**config.mk**
```make
export PLATFORM = asap7
export DESIGN_NAME = c7b_timer_top
export DESIGN_NICKNAME = d
export VERILOG_FILES = /design/src/rtl/c7b_csr_pkg.sv /design/src/rtl/c7b_timer_counter.sv /design/src/rtl/c7b_timer_top.sv
export SDC_FILE = /design/constraint.sdc
export NUM_CORES = 1
export LEC_CHECK = 0
export BUFFER_PORTS_ARGS = -buffer_cell BUFx2_ASAP7_75t_R
export CAP_MARGIN = 20
export CORE_ASPECT_RATIO = 0.5
export CORE_MARGIN = 1
export CORE_UTILIZATION = 55
export CORNER = TC
export DETAILED_ROUTE_END_ITERATION = 8
export PLACE_DENSITY = 0.76
export SETUP_SLACK_MARGIN = 20.0
export SLEW_MARGIN = 20
export SYNTH_ARGS = -nofsm -noshare
export SYNTH_HDL_FRONTEND = slang
export SYNTH_SLANG_ARGS = --single-unit
```
**constraint.sdc**
```tcl
# times in ps, capacitances in fF
create_clock -name clk -period 855 [get_ports clk]
set_input_delay 0 -clock clk [delete_from_list [all_inputs] [get_ports clk]]
set_output_delay 0 -clock clk [all_outputs]
set_load 1 [all_outputs]
```
**src/rtl/c7b_csr_pkg.sv**
```systemverilog
// Shared CSR constants and address decode for the c7b timer/interrupt block.
package c7b_csr_pkg;

  localparam logic [13:0] CSR_ECFG  = 14'h004;
  localparam logic [13:0] CSR_ESTAT = 14'h005;
  localparam logic [13:0] CSR_TCFG  = 14'h041;
  localparam logic [13:0] CSR_TVAL  = 14'h042;
  localparam logic [13:0] CSR_TICLR = 14'h044;

  localparam int TCFG_EN       = 0;
  localparam int TCFG_PERIODIC = 1;
  localparam int ESTAT_TI      = 11;
  localparam int ECFG_LIE_TI   = 11;
  localparam int ECFG_W        = 13;

  typedef enum logic [2:0] {
    SEL_NONE,
    SEL_ECFG,
    SEL_ESTAT,
    SEL_TCFG,
    SEL_TVAL,
    SEL_TICLR
  } csr_sel_e;

  // Map a raw CSR address onto the registers this block owns.
  function automatic csr_sel_e decode_csr(input logic [13:0] addr);
    csr_sel_e sel;
    case (addr)
      CSR_ECFG:  sel = SEL_ECFG;
      CSR_ESTAT: sel = SEL_ESTAT;
      CSR_TCFG:  sel = SEL_TCFG;
      CSR_TVAL:  sel = SEL_TVAL;
      CSR_TICLR: sel = SEL_TICLR;
      default:   sel = SEL_NONE;
    endcase
    return sel;
  endfunction

endpackage

```
**src/rtl/c7b_timer_counter.sv**
```systemverilog
// TVAL down-counter with running flag, periodic reload and expiry detect.
module c7b_timer_counter
  import c7b_csr_pkg::*;
#(
  parameter int TIMER_W = 32
) (
  input  logic               clk,
  input  logic               reset,
  input  logic               load,
  input  logic               load_en,
  input  logic [TIMER_W-1:2] load_init,
  input  logic               periodic,
  input  logic [TIMER_W-1:2] init_val,
  output logic [TIMER_W-1:0] tval,
  output logic               expire
);

  localparam logic [TIMER_W-1:0] ONE = TIMER_W'(1);

  logic running;

  // An expiry is a running cycle at zero, unless a TCFG write takes priority.
  assign expire = running && (tval == '0) && !load;

  // Load on TCFG write, otherwise reload/stop on expiry or count down.
  always_ff @(posedge clk) begin
    if (reset) begin
      tval    <= '0;
      running <= 1'b0;
    end else if (load) begin
      tval    <= {load_init, 2'b00};
      running <= load_en;
    end else if (expire) begin
      if (periodic) begin
        tval <= {init_val, 2'b00};
      end else begin
        running <= 1'b0;
      end
    end else if (running) begin
      tval <= tval - ONE;
    end
  end

endmodule

```
**src/rtl/c7b_timer_top.sv**
```systemverilog
// Constant-timer CSRs (TCFG/TVAL/TICLR), ESTAT.TI and ECFG.LIE for the c7b core.
module c7b_timer_top
  import c7b_csr_pkg::*;
#(
  parameter int TIMER_W = 32
) (
  input  logic        clk,
  input  logic        reset,
  input  logic [13:0] csr_raddr,
  output logic [31:0] csr_rdata,
  input  logic        csr_we,
  input  logic [13:0] csr_waddr,
  input  logic [31:0] csr_wdata,
  input  logic        global_ie,
  output logic        timer_int,
  output logic        int_req
);

  csr_sel_e           wsel;
  csr_sel_e           rsel;
  logic               tcfg_wr;
  logic               ecfg_wr;
  logic               ticlr_wr;
  logic [TIMER_W-1:0] tcfg;
  logic [TIMER_W-1:0] tval;
  logic [ECFG_W-1:0]  ecfg;
  logic               ti;
  logic               expire;
  logic [31:0]        tcfg_ext;
  logic [31:0]        tval_ext;

  assign wsel     = decode_csr(csr_waddr);
  assign rsel     = decode_csr(csr_raddr);
  assign tcfg_wr  = csr_we && (wsel == SEL_TCFG);
  assign ecfg_wr  = csr_we && (wsel == SEL_ECFG);
  assign ticlr_wr = csr_we && (wsel == SEL_TICLR);

  c7b_timer_counter #(
    .TIMER_W (TIMER_W)
  ) u_counter (
    .clk       (clk),
    .reset     (reset),
    .load      (tcfg_wr),
    .load_en   (csr_wdata[TCFG_EN]),
    .load_init (csr_wdata[TIMER_W-1:2]),
    .periodic  (tcfg[TCFG_PERIODIC]),
    .init_val  (tcfg[TIMER_W-1:2]),
    .tval      (tval),
    .expire    (expire)
  );

  // TCFG and ECFG are plain storage written through the CSR port.
  always_ff @(posedge clk) begin
    if (reset) begin
      tcfg <= '0;
      ecfg <= '0;
    end else begin
      if (tcfg_wr) tcfg <= csr_wdata[TIMER_W-1:0];
      if (ecfg_wr) ecfg <= csr_wdata[ECFG_W-1:0];
    end
  end

  // TI latches on expiry; a TICLR write with bit0 set clears it, but set wins.
  always_ff @(posedge clk) begin
    if (reset) begin
      ti <= 1'b0;
    end else if (expire) begin
      ti <= 1'b1;
    end else if (ticlr_wr && csr_wdata[0]) begin
      ti <= 1'b0;
    end
  end

  // Zero-extend the timer-width registers onto the 32-bit read bus.
  always_comb begin
    tcfg_ext              = '0;
    tval_ext              = '0;
    tcfg_ext[TIMER_W-1:0] = tcfg;
    tval_ext[TIMER_W-1:0] = tval;
  end

  // Combinational read mux; unmapped addresses and TICLR read as zero.
  always_comb begin
    csr_rdata = '0;
    case (rsel)
      SEL_ECFG:  csr_rdata[ECFG_W-1:0] = ecfg;
      SEL_ESTAT: csr_rdata[ESTAT_TI]   = ti;
      SEL_TCFG:  csr_rdata             = tcfg_ext;
      SEL_TVAL:  csr_rdata             = tval_ext;
      default:   csr_rdata             = '0;
    endcase
  end

  assign timer_int = ti;
  assign int_req   = ti & ecfg[ECFG_LIE_TI] & global_ie;

endmodule

```
==> run summary, run 1 <==
- **outcome** completed
- **IO buf count** 97
- **routed vias/inst** 7.97
- **effective utilization at floorplan** 56.8%
- **share of post-route cells with drive strength above 1** 52.1%
- **cell types with the largest area share after synthesis** DFFHQNx1_ASAP7_75t_R 30%, OA211x2_ASAP7_75t_R 9.2%, NAND2x1_ASAP7_75t_R 6.8%
- **post-DP HPWL** 1.23 mm
- **CTS root buf** BUFx4_ASAP7_75t_R
- **Mapped Avg Cell Area** 0.131 um2
- **largest net degree at the start of global routing** 54
- **actual slew at the worst max-slew pin** 248 ps
- **clock latency at the later pin of the worst-skew pair** 67 ps
- **Total Neg Setup Slack** 0 ps
- **GRT overflow** 0
- **FF+latch count, synth** 79
- **Diodes inserted** 0
- **Final Wtd Congestion** 0.569
- **VDD IR-drop max** 1.20 mV
- **Min Clock Period, post-route** 449 ps
- **total I/O pin count** 98
- **total routing usage reported by global routing** 11.6%
- **WP data arrival** 512 ps
- **PnR Total Power** 0.216 mW
- **total power per unit cell area** 2320 nW/um2
- **drc violations** 0
- **total number of vias** 6643
- **final WL** 1.85 mm
- **Worst Path Max Fanout** 21
- **clock tree from TritonCTS** built
- **chip width** 18.7 um
- **net count reported at finish** 832
- **setup-violating endpoint count in the final report** 0
- **Req. time, crit path** 918 ps
- **total CTS buffers** 9
- **die footprint** 193 um2
- **number of sinks driven by the clock tree** 79
- **net count after synthesis** 648
- **total number of yosys warnings** 1
- **Final Max Tran Viols** 0
- **most instantiated flip-flop cell in the synthesis netlist** DFFHQNx1_ASAP7_75t_R
- **setup repair after global routing missed its margin** no
- **worst setup path class** register to register
- **wire length on M4** 220 um
- **global-route wire length before repair** 2.94 mm
- **leakage power figure** 100 nW
- **post-detailed-route count of antenna-violating nets** 0
- **Cell Rows** 30
- **via count of the first global-routing pass** 6127
- **area of the core** 134 um2
- **sequential fraction of the synthesis area** 30.2%
- **post-synth top area cell** DFFHQNx1_ASAP7_75t_R
- **routed length on M2** 725 um
- **max cap viols** 0
- **asr flop ratio synth** 0%
- **total of cells resized after clock tree synthesis** 0
- **signed area change from the synthesized netlist to the final layout** 21.6%
- **setup skew after layout** 5.23 ps
- **Worst Hold Class** input port to register
- **Yosys top cell area share** 30.2%
- **register clock-pin slew on the reported worst setup and hold paths** 30 ps
- **drt initial violations** 165
- **worst-case clock buffer depth** 2
- **crit start category** register
- **maximum clock frequency** 2230 MHz
- **worst relative slew slack** 22.4%
- **final hold violation count** 0
- **wire length on M3** 832 um
- **die height** 10.3 um
- **post-detailed-route wirelength per cell** 2.22 um
- **area of the mapped netlist** 76.3 um2
- **Initial DRT Pass Iterations** 4
- **Period Utilization, post-route** 52.5%
- **endpoint class of the critical path** register
- **number of distinct library cells after synthesis** 38
- **H-tree depth** 3
- **Post-Synthesis Cells** 584
==> logic make-up (layout without fill, tap and decap cells) <==
group / after synthesis / after routing / share of synthesized area [%]
simple gates: 190 / 190 / 24.2
buf+inv: 107 / 296 / 8.66
xor+xnor: 28 / 28 / 5.89
flops: 79 / 79 / 30.2
compound gates: 180 / 180 / 31.0
==> critical path, cell delays in order (launching register included) <==
cell	delay, ps
DFFHQNx1_ASAP7_75t_R	80
AND4x1_ASAP7_75t_R	69
AND2x2_ASAP7_75t_R	40
AND3x1_ASAP7_75t_R	33
AO21x1_ASAP7_75t_R	100
AND2x2_ASAP7_75t_R	64
AOI221x1_ASAP7_75t_R	28
BUFx2_ASAP7_75t_R	29
==> placed cells by master (no fill, tap or decap), types with 14 or more instances in the layout <==
cell type | synthesis | layout
AND2x2_ASAP7_75t_R | 18 | 18
AND3x1_ASAP7_75t_R | 19 | 19
AND4x1_ASAP7_75t_R | 23 | 23
AO21x1_ASAP7_75t_R | 17 | 17
BUFx2_ASAP7_75t_R | 31 | 213
DFFHQNx1_ASAP7_75t_R | 79 | 79
INVx1_ASAP7_75t_R | 58 | 58
NAND2x1_ASAP7_75t_R | 59 | 59
OA211x2_ASAP7_75t_R | 60 | 60
OA21x2_ASAP7_75t_R | 14 | 14
OAI22x1_ASAP7_75t_R | 22 | 22
OR2x2_ASAP7_75t_R | 20 | 20
XNOR2x2_ASAP7_75t_R | 22 | 22
==> where the power goes <==
part / internal, mW / switching (mW)
Combinational: 0.00985 / 0.00727
Sequential: 0.108 / 0.000000965
Clock: 0.0468 / 0.0431
Total: 0.165 / 0.0503
==> layer usage <==
metal	GRT usage, %	vias to the layer above	share of wire, %
M5	3.55	0	3.8
M3	21.3	514	45
M1	-	2543	-
M2	28.8	3512	39
M6	0	0	0
M4	3.20	74	12
M7	0	-	0
==> worst paths after layout <==
path / startpoint / endpoint / slack, ps / cells after the start
worst max-delay path: u_counter.tval[0] / u_counter.tval[17] / 406 / 7
worst min-delay path: csr_wdata[0] / tcfg[0] / 2 / 4
worst max register to register: u_counter.tval[0] / u_counter.tval[17] / 406 / 7
worst min register to register: u_counter.tval[16] / u_counter.tval[16] / 77 / 1
==> layout make-up <==
class                      count  area [um2]
sequential                    79        23.0
multi-input combinational    398        46.7
inverter                      58        2.54
fill                         692        41.5
clock inverter                 4       0.365
timing repair buffer         222        16.5
clock buffer                  12        1.91
tap                           60        1.75
==> registers in the layout, indices dropped and copies added, names as in the netlist <==
name and count:
ecfg 13, tcfg 32, timer_int 1, u_counter.running 1, u_counter.tval 32
==> cell usage after synthesis, drive strengths merged, types with 13 or more instances <==
| cell | number |
|---|---|
| OA222 | 13 |
| OR2 | 20 |
| OAI22 | 22 |
| NAND2 | 60 |
| DFFHQN | 79 |
| OR4 | 13 |
| OA211 | 60 |
| AND3 | 19 |
| OA21 | 14 |
| AND4 | 25 |
| BUF | 49 |
| AND2 | 18 |
| XNOR2 | 22 |
| INV | 58 |
| OR3 | 13 |
| AO21 | 17 |
==> metrics by stage <==
| step | cell area, um2 | worst slack [ps] | util [%] | hold WS [ps] | instances |
|---|---|---|---|---|---|
| 6_report | 92.8 | 406 | 69.1 | 1.86 | 833 |
| 5_1_grt | 92.8 | 400 | 69.1 | 0.351 | 833 |
| 3_5_place_dp | 81.8 | 434 | 60.9 | 30.6 | 699 |
| 3_3_place_gp | 81.5 | 444 | 60.7 | 30.5 | 697 |
| 4_1_cts | 92.0 | 421 | 68.5 | 0.152 | 824 |
| 2_1_floorplan | 76.3 | 530 | - | 10.4 | 584 |
==> timing repair <==
action                                 4_1_cts  5_1_grt
endpoints found under the hold margin       74        9
setup buffers                                0        0
hold buffers                               109        7
No activity file was read; power rests on OpenSTA's default activity.
==> run 2, diff against run 1 <==
Settings changed: CORE_UTILIZATION 55 to 52.
Clock period 855 ps to 380 ps, I/O delays scaled along.
==> run 2 against run 1 <==
  * Clock power is 150% higher
  * Die area grew 4.9%
  * Non-clock buffer count rose by 13
  * Total power is 140% higher
  * Worst setup slack got worse by 380 ps
  * First-iteration DRC count rose by 20%
  * Cell count rose by 1.8%
  * Design area grew 1.7%
  * Clock-buffer cell count grew 1
  * Clock skew increased by 0.18 ps
  * Wire length is 1.6% higher
==> run summary, run 2 (synthesis gave the netlist of run 1 again) <==
- **worst relative slew slack** 54.7%, +32 points
- **via count of the first global-routing pass** 6212, +1.4%
- **share of total power in combinational logic** 7.7%, -0.3 points
- **Initial DRT Pass Iterations** 5, +1
- **die height** 10.6 um, +2.3%
- **final-layout worst hold slack** 1.25 ps, -0.615 ps
- **number of standard cells in the layout, taps in and fillers out** 848, +1.8%
- **IO buf count** 97, unchanged
- **signed area change from the synthesized netlist to the final layout** 23.7%
- **net switching power** 0.112 mW, +120%
- **area of the core** 143 um2, +6.4%
- **final hold violation count** 0, unchanged
- **register clock-pin slew on the reported worst setup and hold paths** 27 ps, -3 ps
- **Cell Rows** 31, +3.3%
- **Fillers** 750, +8.4%
- **share of post-route cells with drive strength above 1** 53.4%, +1.3 points
- **setup-violating endpoint count in the final report** 0, unchanged
- **largest net degree at the start of global routing** 53, -1.9%
- **net count reported at finish** 845, +1.6%
- **worst setup path class** register to register
- **total CTS buffers** 9, unchanged
- **outcome** completed
- **commonest non-fill, non-tap cells in the layout** 208 x BUFx2_ASAP7_75t_R, 78 x DFFHQNx1_ASAP7_75t_R, 60 x OA211x2_ASAP7_75t_R, 59 x NAND2x1_ASAP7_75t_R, 58 x INVx1_ASAP7_75t_R
- **GRT overflow** 0, unchanged
- **drt initial violations** 198, +20%
- **clock tree from TritonCTS** built
- **Final Wtd Congestion** 0.596, +4.8%
- **worst slack after detailed placement** 33.5 ps, -400 ps
- **Req. time, crit path** 434 ps, -484 ps
- **Final Worst Setup Slack** 29.6 ps, -376 ps
- **maximum clock frequency** 2850 MHz, +28%
- **total number of vias** 6790, +2.2%
- **number of placed instances, taps included** 718, +2.7%
- **die footprint** 202 um2, +4.9%
- **VDD IR-drop max** 2.69 mV, +120%
- **total routing usage reported by global routing** 11.4%, -0.23 points
- **Seq pwr share** 48.1%, -2.2 points
- **Total Neg Setup Slack** 0 ps, unchanged
- **total power per unit cell area** 5370 nW/um2, +130%
- **WP data arrival** 404 ps, -107 ps
- **area after detailed placement** 83.4 um2, +2.0%
- **clock network power share** 44.2%, +2.5 points
- **Final Max Tran Viols** 0, unchanged
- **fraction of power spent switching nets** 22.2%, -1.2 points
- **Min Clock Period, post-route** 350 ps, -98.7 ps
- **post-detailed-route wirelength per cell** 2.21 um, -0.23%
- **largest registers** tcfg (32), u_counter.tval (32), ecfg (13)
- **most frequent standard cell in the layout excluding fill and tap cells** BUFx2_ASAP7_75t_R
- **actual slew at the worst max-slew pin** 145 ps, -103 ps
- **final WL** 1.88 mm, +1.6%
- **CTS root buf** BUFx4_ASAP7_75t_R
- **H-tree depth** 3, unchanged
- **Worst Hold Class** input port to register
- **leakage power figure** 104 nW, +3.6%
- **chip width** 19.1 um, +2.5%
- **crit start category** register
- **effective utilization at floorplan** 53.4%, -3.4 points
- **clock latency at the later pin of the worst-skew pair** 66 ps, about the same
- **Worst Path Max Fanout** 11, -48%
- **post-route cell area** 94.4 um2, +1.7%
- **setup skew after layout** 5.41 ps, +0.179 ps
- **total I/O pin count** 98, unchanged
- **post-detailed-route count of antenna-violating nets** 0, unchanged
- **drc violations** 0, unchanged
- **Diodes inserted** 0, unchanged
- **post-DP HPWL** 1.27 mm, +3.6%
- **endpoint class of the critical path** register
- **setup repair after global routing missed its margin** no
- **routed vias/inst** 8.01, +0.40%
- **max cap viols** 0, unchanged
- **global-route wire length before repair** 2.97 mm, +1.3%
- **worst-case clock buffer depth** 2, unchanged
- **internal power of the cells** 0.395 mW, +140%
- **number of sinks driven by the clock tree** 79, unchanged
- **Period Utilization, post-route** 92.2%, +40 points
[run 2: cell count changes in the layout (fill, tap and decap cells not counted), sizes merged]
cell,before,now
BUF,234,248
INV,62,61
[run 2: area by class of cell]
class                           instances  area, um2  area share, %
Clock buffer                           13       2.30           2.44
Clock inverter                          3      0.292          0.309
Inverter                               58       2.54           2.69
Multi-Input combinational cell        398       46.7           49.5
Sequential cell                        79       23.1           24.4
Tap cell                               62       1.81           1.92
Timing Repair Buffer                  235       17.7           18.8
[run 2: path summary, 6_finish.rpt]
| check | slack, ps | endpoint | startpoint | depth (start not counted) |
|---|---|---|---|---|
| hold / removal | 1 | u_counter.tval[3] | reset | 4 |
| setup / recovery | 30 | u_counter.tval[19] | u_counter.tval[26] | 9 |
| hold reg to reg | 77 | u_counter.tval[16] | u_counter.tval[16] | 1 |
| setup reg to reg | 30 | u_counter.tval[19] | u_counter.tval[26] | 9 |
[run 2: worst max-delay path: stages, from the launching register on]
cell	delay [ps]
DFFHQNx1_ASAP7_75t_R	79
AND3x1_ASAP7_75t_R	40
AND2x2_ASAP7_75t_R	41
OA211x2_ASAP7_75t_R	37
AO21x1_ASAP7_75t_R	26
BUFx3_ASAP7_75t_R	33
AOI22x1_ASAP7_75t_R	15
BUFx2_ASAP7_75t_R	27
AOI221x1_ASAP7_75t_R	14
BUFx2_ASAP7_75t_R	23
[run 2: metrics by stage]
| stage | util [%] | total power, mW |
|---|---|---|
| final | 66.1 | 0.507 |
| after global routing | 66.1 | 0.517 |
| after CTS | 65.6 | 0.506 |
| after detailed placement | 58.4 | 0.280 |
| after global placement | 58.4 | 0.279 |
| after floorplan | - | 0.264 |
[run 2: repair_timing]
item                                   in CTS  in global routing
resized for setup                           0                  4
hold buffers                              106                  4
setup endpoints to repair                   0                  9
setup buffers                               0                  4
endpoints found under the hold margin      74                  5
[run 2: power by group through the flow]
stage	sequential (mW)	clock [mW]	combinational, mW
floorplan	0.255	0	0.00946
global placement	0.255	0	0.0243
detailed placement	0.255	0	0.0245
CTS	0.244	0.224	0.0381
global route	0.244	0.232	0.0409
finish	0.244	0.224	0.0390
[run 2: layer usage]
metal  vias to the layer above  GRT usage, %  wire [um]
M7                           -             0          0
M6                           0             0          0
M5                           0          3.28         78
M4                         101          3.85        239
M3                         529          21.4        859
M2                        3591          27.2        701
M1                        2569             -          -
==> run 3, diff against run 2 <==
Settings changed: PLACE_DENSITY 0.76 to 0.8.
==> run 3 against run 2 <==
  * The run now ends with negative hold slack unresolved
  * Utilization up 0.36 points
  * Sequential cell count unchanged
  * First-iteration DRC count up 20%
  * Critical path depth down 3
  * Global-route usage about the same
  * Design area up 0.54%
  * Worst setup slack worse by 0.23 ps
  * Critical endpoint is now u_counter.tval[30]
  * Critical path type unchanged
  * Clock-buffer cell count down 3
  * Non-clock buffer count up 8
  * Sequential share of layout area down 0.15 points
  * Clock power down 16%
==> run summary, run 3 (synthesis gave the netlist of run 1 again) <==
- **clock tree from TritonCTS** built
- **total power per unit cell area** 4970 nW/um2, -7.5%
- **drt initial violations** 238, +20%
- **total I/O pin count** 98, unchanged
- **via count of the first global-routing pass** 6292, +1.3%
- **launch point of the worst reg-to-reg path** u_counter.tval[1]
- **IO buf count** 97, unchanged
- **effective utilization at floorplan** 53.4%, unchanged
- **wire length on M3** 877 um, +2.1%
- **total area of multi-input combinational cells** 46.7 um2, about the same
- **worst setup path class** register to register
- **net count reported at finish** 853, +0.95%
- **drc violations** 0, unchanged
- **worst relative slew slack** 55.9%, +1.1 points
- **setup repair after global routing missed its margin** no
- **failing checks** negative hold slack
- **total CTS buffers** 9, unchanged
- **chip width** 19.1 um, unchanged
- **die height** 10.6 um, unchanged
- **area of the core** 143 um2, unchanged
- **Critical R2R Capture** u_counter.tval[30]
- **Final Worst Setup Slack** 29.3 ps, -0.230 ps
- **Min Clock Period, post-route** 351 ps, +0.230 ps
- **die footprint** 202 um2, unchanged
- **share of post-route cells with drive strength above 1** 53.5%, +0.091 points
- **register clock-pin slew on the reported worst setup and hold paths** 32 ps, +5 ps
- **wire length on M4** 253 um, +5.9%
- **crit start category** register
- **Fillers** 690, -8.0%
- **largest net degree at the start of global routing** 47, -11%
- **Req. time, crit path** 444 ps, +10 ps
- **Total Neg Setup Slack** 0 ps, unchanged
- **largest registers** tcfg (32), u_counter.tval (32), ecfg (13)
- **WP data arrival** 414 ps, +10 ps
- **count of cells along the worst hold path** 4, unchanged
- **worst-case clock buffer depth** 2, unchanged
- **end of the worst hold path** ecfg[0]
- **VDD IR-drop max** 1.71 mV, -36%
- **Final Max Tran Viols** 0, unchanged
- **leakage power figure** 104 nW, +0.25%
- **area taken by flip-flops and latches** 23.0 um2, about the same
- **Cell Rows** 31, unchanged
- **global-route wire length before repair** 2.98 mm, +0.27%
- **Diodes inserted** 0, unchanged
- **Period Utilization, post-route** 92.3%, about the same
- **post-detailed-route wirelength per cell** 2.22 um, +0.44%
- **actual slew at the worst max-slew pin** 141 ps, -3.64 ps
- **H-tree depth** 3, unchanged
- **max cap viols** 0, unchanged
- **most frequent standard cell in the layout excluding fill and tap cells** BUFx2_ASAP7_75t_R
- **post-detailed-route count of antenna-violating nets** 0, unchanged
- **Initial DRT Pass Iterations** 4, -1
- **Final Wtd Congestion** 0.597, about the same
- **signed area change from the synthesized netlist to the final layout** 24.4%
- **final WL** 1.90 mm, +1.4%
- **total routing usage reported by global routing** 11.4%, -0.035 points
- **endpoint class of the critical path** register
- **beginning of the worst hold path** csr_wdata[0]
- **number of cells on the worst reg-to-reg path** 6, -3
- **post-DP HPWL** 1.31 mm, +3.5%
- **number of sinks driven by the clock tree** 79, unchanged
- **outcome** finished, violations left
- **routed vias/inst** 7.93, -0.91%
- **PnR Total Power** 0.472 mW, -7.0%
- **CTS root buf** BUFx4_ASAP7_75t_R
- **total number of vias** 6792, +0.029%
- **final-layout worst hold slack** -0.0594 ps, -1.31 ps
- **setup skew after layout** 6.21 ps, +0.794 ps
- **Worst Hold Class** input port to register
- **clock latency at the later pin of the worst-skew pair** 69 ps, +3 ps
- **GRT overflow** 0, unchanged
- **commonest non-fill, non-tap cells in the layout** 211 x BUFx2_ASAP7_75t_R, 79 x DFFHQNx1_ASAP7_75t_R, 60 x OA211x2_ASAP7_75t_R, 59 x NAND2x1_ASAP7_75t_R, 58 x INVx1_ASAP7_75t_R
- **setup-violating endpoint count in the final report** 0, unchanged
- **worst slack after detailed placement** 32.2 ps, -1.35 ps
- **count of buffers added by post-CTS timing repair for setup** 0, unchanged
- **routed length on M2** 696 um, -0.71%
- **final hold violation count** 1, +1
- **slack of the worst reg-to-reg path** 29 ps, about the same
- **maximum clock frequency** 2850 MHz, about the same
- **Worst Path Max Fanout** 9, -2
run 3: how the worst max path moves through the flow:
stage	start	to	cells past startpoint
final	u_counter.tval[1]	u_counter.tval[30]	6
after global routing	u_counter.tval[7]	u_counter.tval[8]	7
after CTS	u_counter.tval[7]	u_counter.tval[11]	7
after detailed placement	u_counter.tval[7]	u_counter.tval[2]	7
after global placement	u_counter.tval[7]	u_counter.tval[2]	7
after floorplan	u_counter.tval[0]	u_counter.tval[25]	8
run 3: per-stage QoR:
step | hold slack [ps] | std cells | util, % | instance area (um2)
global placement | 30.8 | 726 | 58.9 | 84.1
global route | 1.31 | 856 | 66.5 | 94.9
floorplan | 10.4 | 584 | - | 76.3
detailed placement | 31.1 | 726 | 58.9 | 84.1
CTS | 1.28 | 856 | 66.4 | 94.9
finish | -0.0594 | 856 | 66.5 | 94.9
run 3: worst max-delay path, stage by stage (launching register included):
cell and delay, ps:
DFFHQNx1_ASAP7_75t_R 78, AND5x2_ASAP7_75t_R 51, AND4x2_ASAP7_75t_R 55, AND5x2_ASAP7_75t_R 51, NAND2x1_ASAP7_75t_R 33, OA211x2_ASAP7_75t_R 45
OA211x2_ASAP7_75t_R 32
run 3: area by class of cell:
cell class                      instances  share of cell area, %
Clock buffer                           10                   1.43
Multi-Input combinational cell        398                   49.2
Sequential cell                        79                   24.3
Clock inverter                          6                   1.18
Tap cell                               62                   1.90
Timing Repair Buffer                  243                   19.4
Inverter                               58                   2.67
run 3: power by group:
group	leakage [nW]	switching (mW)	internal (mW)
Combinational	84.1	0.0165	0.0226
Sequential	17.3	0.00000207	0.244
Clock	2.70	0.108	0.0807
run 3: timing repair:
action	4_1_cts	5_1_grt
hold buffers	114	0
hold endpoints to repair	74	0
gates resized for setup	0	2
endpoints found under the setup margin	0	7
run 3: metal layers:
layer	vias to the layer above	GRT usage (%)	part of all wire, %
M7	-	0	0
M6	0	0	0
M5	2	3.28	4.0
M4	95	3.55	13
M3	536	22.0	46
M2	3574	26.6	37
M1	2585	-	-
